### config.mk
export PLATFORM = asap7
export DESIGN_NAME = store_buffer
export DESIGN_NICKNAME = d
export VERILOG_FILES = /design/src/rtl/store_buffer.sv
export SDC_FILE = /design/constraint.sdc
export NUM_CORES = 2
export LEC_CHECK = 0
export ABC_AREA = 1
export BUFFER_PORTS_ARGS = -buffer_cell BUFx2_ASAP7_75t_R
export CAP_MARGIN = 5
export CORE_ASPECT_RATIO = 0.6
export CORE_MARGIN = 1
export CORE_UTILIZATION = 50
export CORNER = BC
export CTS_BUF_LIST = BUFx4_ASAP7_75t_R
export CTS_CLUSTER_SIZE = 20
export DETAILED_ROUTE_END_ITERATION = 16
export PLACE_DENSITY = 0.68
export SLEW_MARGIN = 25
export SYNTH_ARGS = -nofsm -noshare
export SYNTH_HDL_FRONTEND = slang
export SYNTH_SLANG_ARGS = --single-unit
### constraint.sdc
# times in ps, capacitances in fF
create_clock -name clk -period 370 [get_ports clk]
set_input_delay 37 -clock clk [delete_from_list [all_inputs] [get_ports clk]]
set_output_delay 37 -clock clk [all_outputs]
set_load 1 [all_outputs]
### src/rtl/store_buffer.sv
// In-order store buffer: holds stores from execute until ROB commit, then
// drains committed stores to memory in program order and returns each freed
// entry index to the store allocator.
module store_buffer #(
  parameter int SB_DEPTH   = 16,
  parameter int ADDR_WIDTH = 32,
  parameter int DATA_WIDTH = 32,
  localparam int IW = $clog2(SB_DEPTH),
  localparam int SW = DATA_WIDTH / 8
) (
  input  logic                  clk,
  input  logic                  rst,
  input  logic                  flush,
  input  logic                  alloc_valid,
  input  logic [IW-1:0]         alloc_entry,
  input  logic                  exec_valid,
  input  logic [IW-1:0]         exec_entry,
  input  logic [ADDR_WIDTH-1:0] exec_addr,
  input  logic [DATA_WIDTH-1:0] exec_data,
  input  logic [2:0]            exec_funct3,
  input  logic                  commit_valid,
  input  logic [IW-1:0]         commit_entry,
  input  logic                  ld_valid,
  input  logic [ADDR_WIDTH-1:0] ld_addr,
  output logic                  ld_conflict,
  output logic                  mem_req_valid,
  input  logic                  mem_req_ready,
  output logic [ADDR_WIDTH-1:0] mem_addr,
  output logic [DATA_WIDTH-1:0] mem_wdata,
  output logic [SW-1:0]         mem_wstrb,
  output logic                  retire_store_valid,
  output logic [IW-1:0]         retire_entry,
  output logic                  committed_pending
);

  localparam int OFFW = $clog2(SW);
  localparam logic [IW:0] PTR_ONE = {{IW{1'b0}}, 1'b1};

  typedef enum logic [1:0] {
    S_IDLE = 2'd0,
    S_REQ  = 2'd1,
    S_RET  = 2'd2
  } drain_state_t;

  // Byte-lane strobes for a store of the given size at the given byte offset.
  function automatic logic [SW-1:0] strb_of(input logic [2:0] f3, input logic [OFFW-1:0] off);
    logic [SW-1:0] s;
    case (f3)
      3'b000:  s = {{(SW-1){1'b0}}, 1'b1} << off;
      3'b001:  s = {{(SW-2){1'b0}}, 2'b11} << off;
      3'b010:  s = {SW{1'b1}};
      default: s = {SW{1'b0}};
    endcase
    return s;
  endfunction

  // Move store data onto the byte lanes selected by the address offset.
  function automatic logic [DATA_WIDTH-1:0] lane_data(input logic [DATA_WIDTH-1:0] d, input logic [OFFW-1:0] off);
    return d << {off, 3'b000};
  endfunction

  logic [SB_DEPTH-1:0]   busy_r, executed_r, committed_r;
  logic [ADDR_WIDTH-1:0] entry_addr_r  [SB_DEPTH];
  logic [DATA_WIDTH-1:0] entry_wdata_r [SB_DEPTH];
  logic [SW-1:0]         entry_wstrb_r [SB_DEPTH];
  logic [IW-1:0]         ring_r        [SB_DEPTH];
  logic [IW:0]           head_r, tail_r;

  drain_state_t          state_r, state_nxt_s;
  logic [IW-1:0]         head_idx_s;
  logic                  ring_empty_s, head_ready_s, load_req_s, handshake_s;
  logic                  ld_conflict_s;

  logic                  mem_req_valid_r, retire_store_valid_r, committed_pending_r;
  logic [ADDR_WIDTH-1:0] mem_addr_r;
  logic [DATA_WIDTH-1:0] mem_wdata_r;
  logic [SW-1:0]         mem_wstrb_r;
  logic [IW-1:0]         retire_entry_r;

  // Drain FSM next state: launch the oldest store once it is executed and committed.
  always_comb begin
    head_idx_s   = ring_r[head_r[IW-1:0]];
    ring_empty_s = (head_r == tail_r);
    head_ready_s = 1'b0;
    state_nxt_s  = state_r;
    load_req_s   = 1'b0;
    handshake_s  = 1'b0;
    if (!ring_empty_s) begin
      head_ready_s = busy_r[head_idx_s] & executed_r[head_idx_s] & committed_r[head_idx_s];
    end else begin
      head_ready_s = 1'b0;
    end
    case (state_r)
      S_IDLE: begin
        if (head_ready_s) begin
          state_nxt_s = S_REQ;
          load_req_s  = 1'b1;
        end else begin
          state_nxt_s = S_IDLE;
        end
      end
      S_REQ: begin
        if (mem_req_valid_r && mem_req_ready) begin
          state_nxt_s = S_RET;
          handshake_s = 1'b1;
        end else begin
          state_nxt_s = S_REQ;
        end
      end
      S_RET:   state_nxt_s = S_IDLE;
      default: state_nxt_s = S_IDLE;
    endcase
  end

  // Load hazard: any live store that is unresolved or targets the same word.
  always_comb begin
    ld_conflict_s = 1'b0;
    for (int i = 0; i < SB_DEPTH; i++) begin
      if (ld_valid && busy_r[i] &&
          (!executed_r[i] || (((entry_addr_r[i] ^ ld_addr) >> OFFW) == {ADDR_WIDTH{1'b0}}))) begin
        ld_conflict_s = 1'b1;
      end else begin
        ld_conflict_s = ld_conflict_s;
      end
    end
  end

  // Drain FSM state register; flush returns it to idle.
  always_ff @(posedge clk or posedge rst) begin
    if (rst) begin
      state_r <= S_IDLE;
    end else if (flush) begin
      state_r <= S_IDLE;
    end else begin
      state_r <= state_nxt_s;
    end
  end

  // Entry flags and ring pointers; a drained entry is freed at its handshake.
  always_ff @(posedge clk or posedge rst) begin
    if (rst) begin
      busy_r      <= {SB_DEPTH{1'b0}};
      executed_r  <= {SB_DEPTH{1'b0}};
      committed_r <= {SB_DEPTH{1'b0}};
      head_r      <= {(IW+1){1'b0}};
      tail_r      <= {(IW+1){1'b0}};
    end else if (flush) begin
      busy_r      <= {SB_DEPTH{1'b0}};
      executed_r  <= {SB_DEPTH{1'b0}};
      committed_r <= {SB_DEPTH{1'b0}};
      head_r      <= {(IW+1){1'b0}};
      tail_r      <= {(IW+1){1'b0}};
    end else begin
      if (handshake_s) begin
        busy_r[head_idx_s]      <= 1'b0;
        executed_r[head_idx_s]  <= 1'b0;
        committed_r[head_idx_s] <= 1'b0;
        head_r                  <= head_r + PTR_ONE;
      end
      if (alloc_valid) begin
        busy_r[alloc_entry]      <= 1'b1;
        executed_r[alloc_entry]  <= 1'b0;
        committed_r[alloc_entry] <= 1'b0;
        tail_r                   <= tail_r + PTR_ONE;
      end
      if (exec_valid) begin
        executed_r[exec_entry] <= 1'b1;
      end
      if (commit_valid) begin
        committed_r[commit_entry] <= 1'b1;
      end
    end
  end

  // Payload storage; validity is tracked by the flags and ring pointers above.
  always_ff @(posedge clk) begin
    if (alloc_valid && !flush) begin
      ring_r[tail_r[IW-1:0]] <= alloc_entry;
    end
    if (exec_valid && !flush) begin
      entry_addr_r[exec_entry]  <= exec_addr;
      entry_wdata_r[exec_entry] <= lane_data(exec_data, exec_addr[OFFW-1:0]);
      entry_wstrb_r[exec_entry] <= strb_of(exec_funct3, exec_addr[OFFW-1:0]);
    end
  end

  // Memory request, retire pulse and pending-commit status registers.
  always_ff @(posedge clk or posedge rst) begin
    if (rst) begin
      mem_req_valid_r      <= 1'b0;
      mem_addr_r           <= {ADDR_WIDTH{1'b0}};
      mem_wdata_r          <= {DATA_WIDTH{1'b0}};
      mem_wstrb_r          <= {SW{1'b0}};
      retire_store_valid_r <= 1'b0;
      retire_entry_r       <= {IW{1'b0}};
      committed_pending_r  <= 1'b0;
    end else if (flush) begin
      mem_req_valid_r      <= 1'b0;
      retire_store_valid_r <= 1'b0;
      retire_entry_r       <= {IW{1'b0}};
      committed_pending_r  <= 1'b0;
    end else begin
      if (load_req_s) begin
        mem_req_valid_r <= 1'b1;
        mem_addr_r      <= {entry_addr_r[head_idx_s][ADDR_WIDTH-1:OFFW], {OFFW{1'b0}}};
        mem_wdata_r     <= entry_wdata_r[head_idx_s];
        mem_wstrb_r     <= entry_wstrb_r[head_idx_s];
      end else if (handshake_s) begin
        mem_req_valid_r <= 1'b0;
      end
      retire_store_valid_r <= handshake_s;
      if (handshake_s) begin
        retire_entry_r <= head_idx_s;
      end
      committed_pending_r <= |(busy_r & committed_r);
    end
  end

  assign ld_conflict        = ld_conflict_s;
  assign mem_req_valid      = mem_req_valid_r;
  assign mem_addr           = mem_addr_r;
  assign mem_wdata          = mem_wdata_r;
  assign mem_wstrb          = mem_wstrb_r;
  assign retire_store_valid = retire_store_valid_r;
  assign retire_entry       = retire_entry_r;
  assign committed_pending  = committed_pending_r;

endmodule

After elaboration in Yosys (flattened, before gate mapping)
Memories as Yosys holds them, arrays and structs flattened. A register that Yosys moved wholly into a read port is not among the register bits.
Cells that the tools add are included.
- register bits after elaboration: 67
- memory bits (writable): 1152
- bits of input ports: 119
- output and inout bits: 76
- memories kept: 4
- memory list (name ; depth ; bits a word ; rd ports ; clocked after memory_dff ; write ports ; line ; source):
    entry_addr_r ; 16 ; 32 ; 17 ; 1 ; 1 ; 63 ; logic [ADDR_WIDTH-1:0] entry_addr_r [SB_DEPTH];
    entry_wdata_r ; 16 ; 32 ; 1 ; 1 ; 1 ; 64 ; logic [DATA_WIDTH-1:0] entry_wdata_r [SB_DEPTH];
    entry_wstrb_r ; 16 ; 4 ; 1 ; 1 ; 1 ; 65 ; logic [SW-1:0] entry_wstrb_r [SB_DEPTH];
    ring_r ; 16 ; 4 ; 1 ; 0 ; 1 ; 66 ; logic [IW-1:0] ring_r [SB_DEPTH];
- $add $sub $neg: 2
- magnitude comparators: 8
- equal/unequal tests: 4
- shift-type cells: 3
- muxes and demuxes: 72
- bitwise gates (word level): 30
- reductions and logical operators: 95
- operators by type and width (kind ; count):
    logical NOT 32 bit ; 16
    bitwise XOR 32 bit ; 16
    2-to-1 mux 16 bit ; 16
    AND 16 bit ; 6
    OR 16 bit ; 3
    logical AND 1 bit ; 39
    2-to-1 mux 1 bit ; 38
    NOT 16 bit ; 2
    left shift 32 x 5 -> 32 bit ; 1
    < comparator 4 x 5 -> 1 bit, second input constant ; 4
    2-to-1 mux 5 bit ; 4
    logical NOT 1 bit ; 17
    demux 1 bit (select 4 bit) ; 4
    greater-or-equal comparator 4 x 1 -> 1 bit, second input constant ; 4
    logical OR 1 bit ; 16
    OR reduction 16 bit ; 1
    binary-select mux 1 bit (select 4 bit) ; 3
    2-to-1 mux 4 bit ; 3
    case mux 4 bit (3 select lines) ; 1
    adder 5 x 1 -> 5 bit, second input constant ; 2
    == test 5 bit ; 1
    2-to-1 mux 2 bit ; 2
    case mux 2 bit (2 select lines) ; 1
    nonzero test 2 bit ; 2
    other kinds (11) ; 12

Depth between registers and ports, before layout
An unclocked memory read counts as a cell.
- word-level depth: 21
- mapped depth: 20
- depth with buffers taken out: 15

Least setup slack after synthesis
Ideal clock, no wire load.
- kind: flip-flop to flip-flop
- start: register head_r[1]
- end: register mem_addr_r[27], in the netlist mem_addr[27], read port of entry_addr_r
- setup time: 15.0 ps
- arrival: 319.2 ps
- data required time: 355.0 ps
- path slack: 35.8 ps
- cell stages (with the launch flop): 18
- path through: DFFASRHQNx1 > INVx2 > BUFx2 > AOI211x1 > OAI21x1 > NAND2x1 > NOR2x1 > NOR2x1 > BUFx6f > BUFx6f > BUFx3 > BUFx2 > OAI21x1 > AOI21x1 > NOR2x1 > NAND2x1 > NAND3x1 > NAND2x1
- cells in the longest elaborated chain, start to end: 9
- elaborated cells between the ends (all ways): 14
- classes of those cells: eq/ne: 1; mux: 9; bitwise: 2; reduce/logical: 1; memory: 1
- ends and longest elaborated chain (item ; line ; source):
    start, declared ; 67 ; logic [IW:0] head_r, tail_r;
    start signal, assigned ; 145 ; head_r <= {(IW+1){1'b0}};
    start signal, assigned ; 151 ; head_r <= {(IW+1){1'b0}};
    start signal, assigned ; 158 ; head_r <= head_r + PTR_ONE;
    memory (16 x 4 bit) ; - ;
    binary-select mux 1 bit (select 4 bit) ; 89 ; head_ready_s = busy_r[head_idx_s] & executed_r[head_idx_s] & committed_r[head_idx_s];
    2-to-1 mux 1 bit (not written as such) ; 89 ;
    AND 1 bit (2 in a row) ; 89 ;
    2-to-1 mux 1 bit ; 88 ; if (!ring_empty_s) begin
    2-to-1 mux 1 bit ; 95 ; if (head_ready_s) begin
    2-to-1 mux 1 bit ; 93 ; case (state_r)
    AND reduction 2 bit (no line) ; - ;
    end, declared ; 75 ; logic [ADDR_WIDTH-1:0] mem_addr_r;
Several ways; a longest one is shown, not always the timed one. The select of a mux whose other input is x is not followed.
A chain may end at the register's enable or synchronous reset.

Final worst setup path
- start: register head_r[0]
- end: register mem_addr_r[9], in the netlist mem_addr[9], read port of entry_addr_r
The elaborated chain is that of the path after synthesis.

==> flow_summary.json <==
{
  "synth_seq_cells": 1252,
  "hold_class": "input port to register",
  "synthFlopType": "DFFHQNx1",
  "yosysWarnings": 1,
  "synth_seq_area_share": 0.358,
  "grt_max_degree": 102,
  "slew_violations": 0,
  "violations": "negative setup slack",
  "synth_top_area_share": 0.311,
  "final_common_cell": "AO21x1",
  "finalHoldWorstSlack_ps": 10.6,
  "portBuffers": 190,
  "n_antenna_cell": 0,
  "cts_buffers": 210,
  "tightest_slew_ps": 199,
  "design_area_um2": 1170,
  "clkTransAtPathRegs_ps": 14,
  "die_w_um": 61.2,
  "min_period_ps": 404,
  "clkSinkCount": 1252,
  "worstPathRequired_ps": 463,
  "post-route-worst-setup-slack_ps": -33.8,
  "rr_endpoint": "mem_addr[9]",
  "routedWlPerCell_um": 2.96,
  "worstSetupStartpoint": "head_r[0]",
  "fin_crit_sh": 1.09,
  "syn-cell-area_um2": 1050,
  "gp_congestion": 0.606,
  "async_flop_share": 0.105,
  "area_delta_synth_final_pct": 11.1,
  "fin_nets": 9610,
  "drt-pass1-iter-count": 4,
  "rows": 131,
  "crit_path_start_kind": "register",
  "num_vias": 80900,
  "drive_gt1_frac": 0.223,
  "grt_pass1_wl_mm": 42.3,
  "clockBufferDepth": 4,
  "synth.area.top_cells": "DFFHQNx1 31%, AO21x1 13%, NAND2x1 9.3%, NOR2x1 9.1%, XOR2x2 4.9%",
  "fp.dieH_um": 37.5,
  "crit_end": "mem_addr[9]",
  "grt_usage": 0.149,
  "cp-end-kind": "register",
  "fillers": 10600,
  "p_per_area_nw_per_um2": 14600,
  "vdd_drop_max_mv": 5.82,
  "synth_cell_type_count": 40,
  "setup_viol_count_final": 69,
  "drv_cap": 0,
  "ff2ff_setup_slack_ps": -34,
  "grt_pass1_vias": 69200,
  "avgSynthCellArea_um2": 0.120,
  "viasPerCell": 8.06,
  "place_hpwl_mm": 19.5,
  "status": "finished, violations left",
  "finalWirelength_mm": 29.7,
  "reg2reg_from": "head_r[0]",
  "multi_input_area_um2": 588,
  "crit_type": "register to register",
  "postLayoutCoreUtil": 0.559,
  "mostFrequentLayoutCells": "1594 x AO21x1, 1120 x DFFHQNx1, 1099 x NAND2x1",
  "reg2reg_depth": 23,
  "yosysTopAreaCell": "DFFHQNx1",
  "hold_violations": 0,
  "placed_cell_area_um2": 1070,
  "start_util": 0.503,
  "insertion_delay_ps": 113,
  "cts-root-buf": "BUFx4",
  "fmax_ghz": 2.48,
  "drc": 0,
  "overflow": 0,
  "detail-route-antenna-nets": 0,
  "leakagePower_nw": 752,
  "finClkSkew_ps": 9.67,
  "die-area_um2": 2300,
  "coreArea_um2": 2090,
  "cts_tree": "done",
  "register_area_um2": 377,
  "htreeDepth": 4,
  "grt_setup_unrepaired": "yes",
  "relSlewSlack": 0.379,
  "io_pins": 195,
  "dr.first_iter.drc_count": 1675,
  "arrival_ps": 497,
  "synth_cells": 8758,
  "path_max_fanout": 6
}
## registers in the layout (all words and copies together), names as in the netlist, 16 cells and up
name and flops:
mem_addr 30, mem_wdata 32, committed_r 16, executed_r 16
entry_wstrb_r 64, busy_r 16, entry_wdata_r 512, ring_r 64
entry_addr_r 480
## metrics by stage
stage / worst slack (ps) / setup TNS (ps) / cells / power [mW]
finish: -33.8 / -1589 / 10000 / 17.1
global route: -45.6 / -2366 / 10000 / 17.6
CTS: -38.9 / -71.6 / 9939 / 16.8
detailed placement: -17.5 / -417 / 9129 / 12.7
global placement: -15.2 / -379 / 9128 / 12.6
floorplan: 35.8 / 0 / 8890 / 11.8
## critical path, cell delays in order, from the launching register on
cell         delay, ps
DFFASRHQNx1         53
BUFx6f              22
INVx8                8
BUFx12f             16
NAND2x2              6
AND3x1              21
OAI21x1             11
NAND2x1             11
NOR2x1              17
NOR2x2              17
BUFx3               17
BUFx6f              14
OAI21x1             11
BUFx3               14
AOI21x1             12
NOR2x2              11
AOI21x1             11
BUFx6f              16
BUFx6f              16
BUFx12f             13
BUFx6f              12
BUFx12f             12
NAND3x2              9
NAND2x1             11
## worst min path at each step
stage                         start  cells past startpoint  slack [ps]                   end
2_1_floorplan         mem_req_valid                      1          43         mem_req_valid
3_3_place_gp   entry_wdata_r[2][31]                      2          45  entry_wdata_r[2][31]
3_5_place_dp   entry_wdata_r[2][18]                      2          45  entry_wdata_r[2][18]
4_1_cts             commit_entry[0]                      7        0.05        committed_r[9]
5_1_grt               exec_entry[2]                      7           3  entry_wdata_r[7][17]
6_report              exec_entry[2]                      7          11  entry_wdata_r[7][17]
## layer usage
metal,routed length [um],vias up,global-route usage
M1,-,29400,-
M2,11100,44100,0.383
M3,12700,6732,0.268
M4,5220,615,0.0621
M5,619,16,0.0206
M6,34,2,0.00242
M7,0,-,0
## logic make-up (layout without fill, tap and decap cells)
family / count (synthesis) / in the layout / share of synthesized area
and+or+nand+nor: 3028 / 3030 / 0.261
AOI/OAI and AO/OA: 2336 / 2336 / 0.216
buffers and inverters: 1657 / 2405 / 0.0905
DFF: 1252 / 1252 / 0.358
xor gates and xnor gates: 483 / 483 / 0.0737
other: 2 / 134 / 0.0000832
## area by class of cell
cell class	count	area share
Clock buffer	310	0.0271
Sequential cell	1252	0.322
Tap cell	395	0.00986
Clock inverter	51	0.00252
Timing Repair Buffer	1097	0.0941
Tie cell	134	0.00502
Multi-Input combinational cell	5849	0.503
Timing Repair inverter	1	0.0000749
Inverter	946	0.0357
## cells in the mapped netlist (all sizes together), types with 27 or more instances
cell type	n
BUF	711
XNOR2	162
NAND2	1120
OAI21	310
OR5	80
AOI21	355
NAND3	86
DFFHQN	1120
XOR2	321
DFFASRHQN	132
AO21	1594
AO32	27
AND3	541
INV	946
AND2	83
NOR2	1098
## power by group
group	internal [mW]	switching [mW]	total (mW)
Sequential	6.29	0.612	6.91
Combinational	2.89	3.31	6.20
Clock	2.01	1.99	4.01
Total	11.2	5.91	17.1
## repair_timing
item                                    4_1_cts  5_1_grt
pin swaps                                    60      141
hold buffers                                397        0
endpoints found under the setup margin       65       69
gates resized for setup                      95      180
setup buffers                                40       78
hold endpoints to repair                   1232        0
gates cloned                                 12       22
Power figures use the tool's default switching activity.
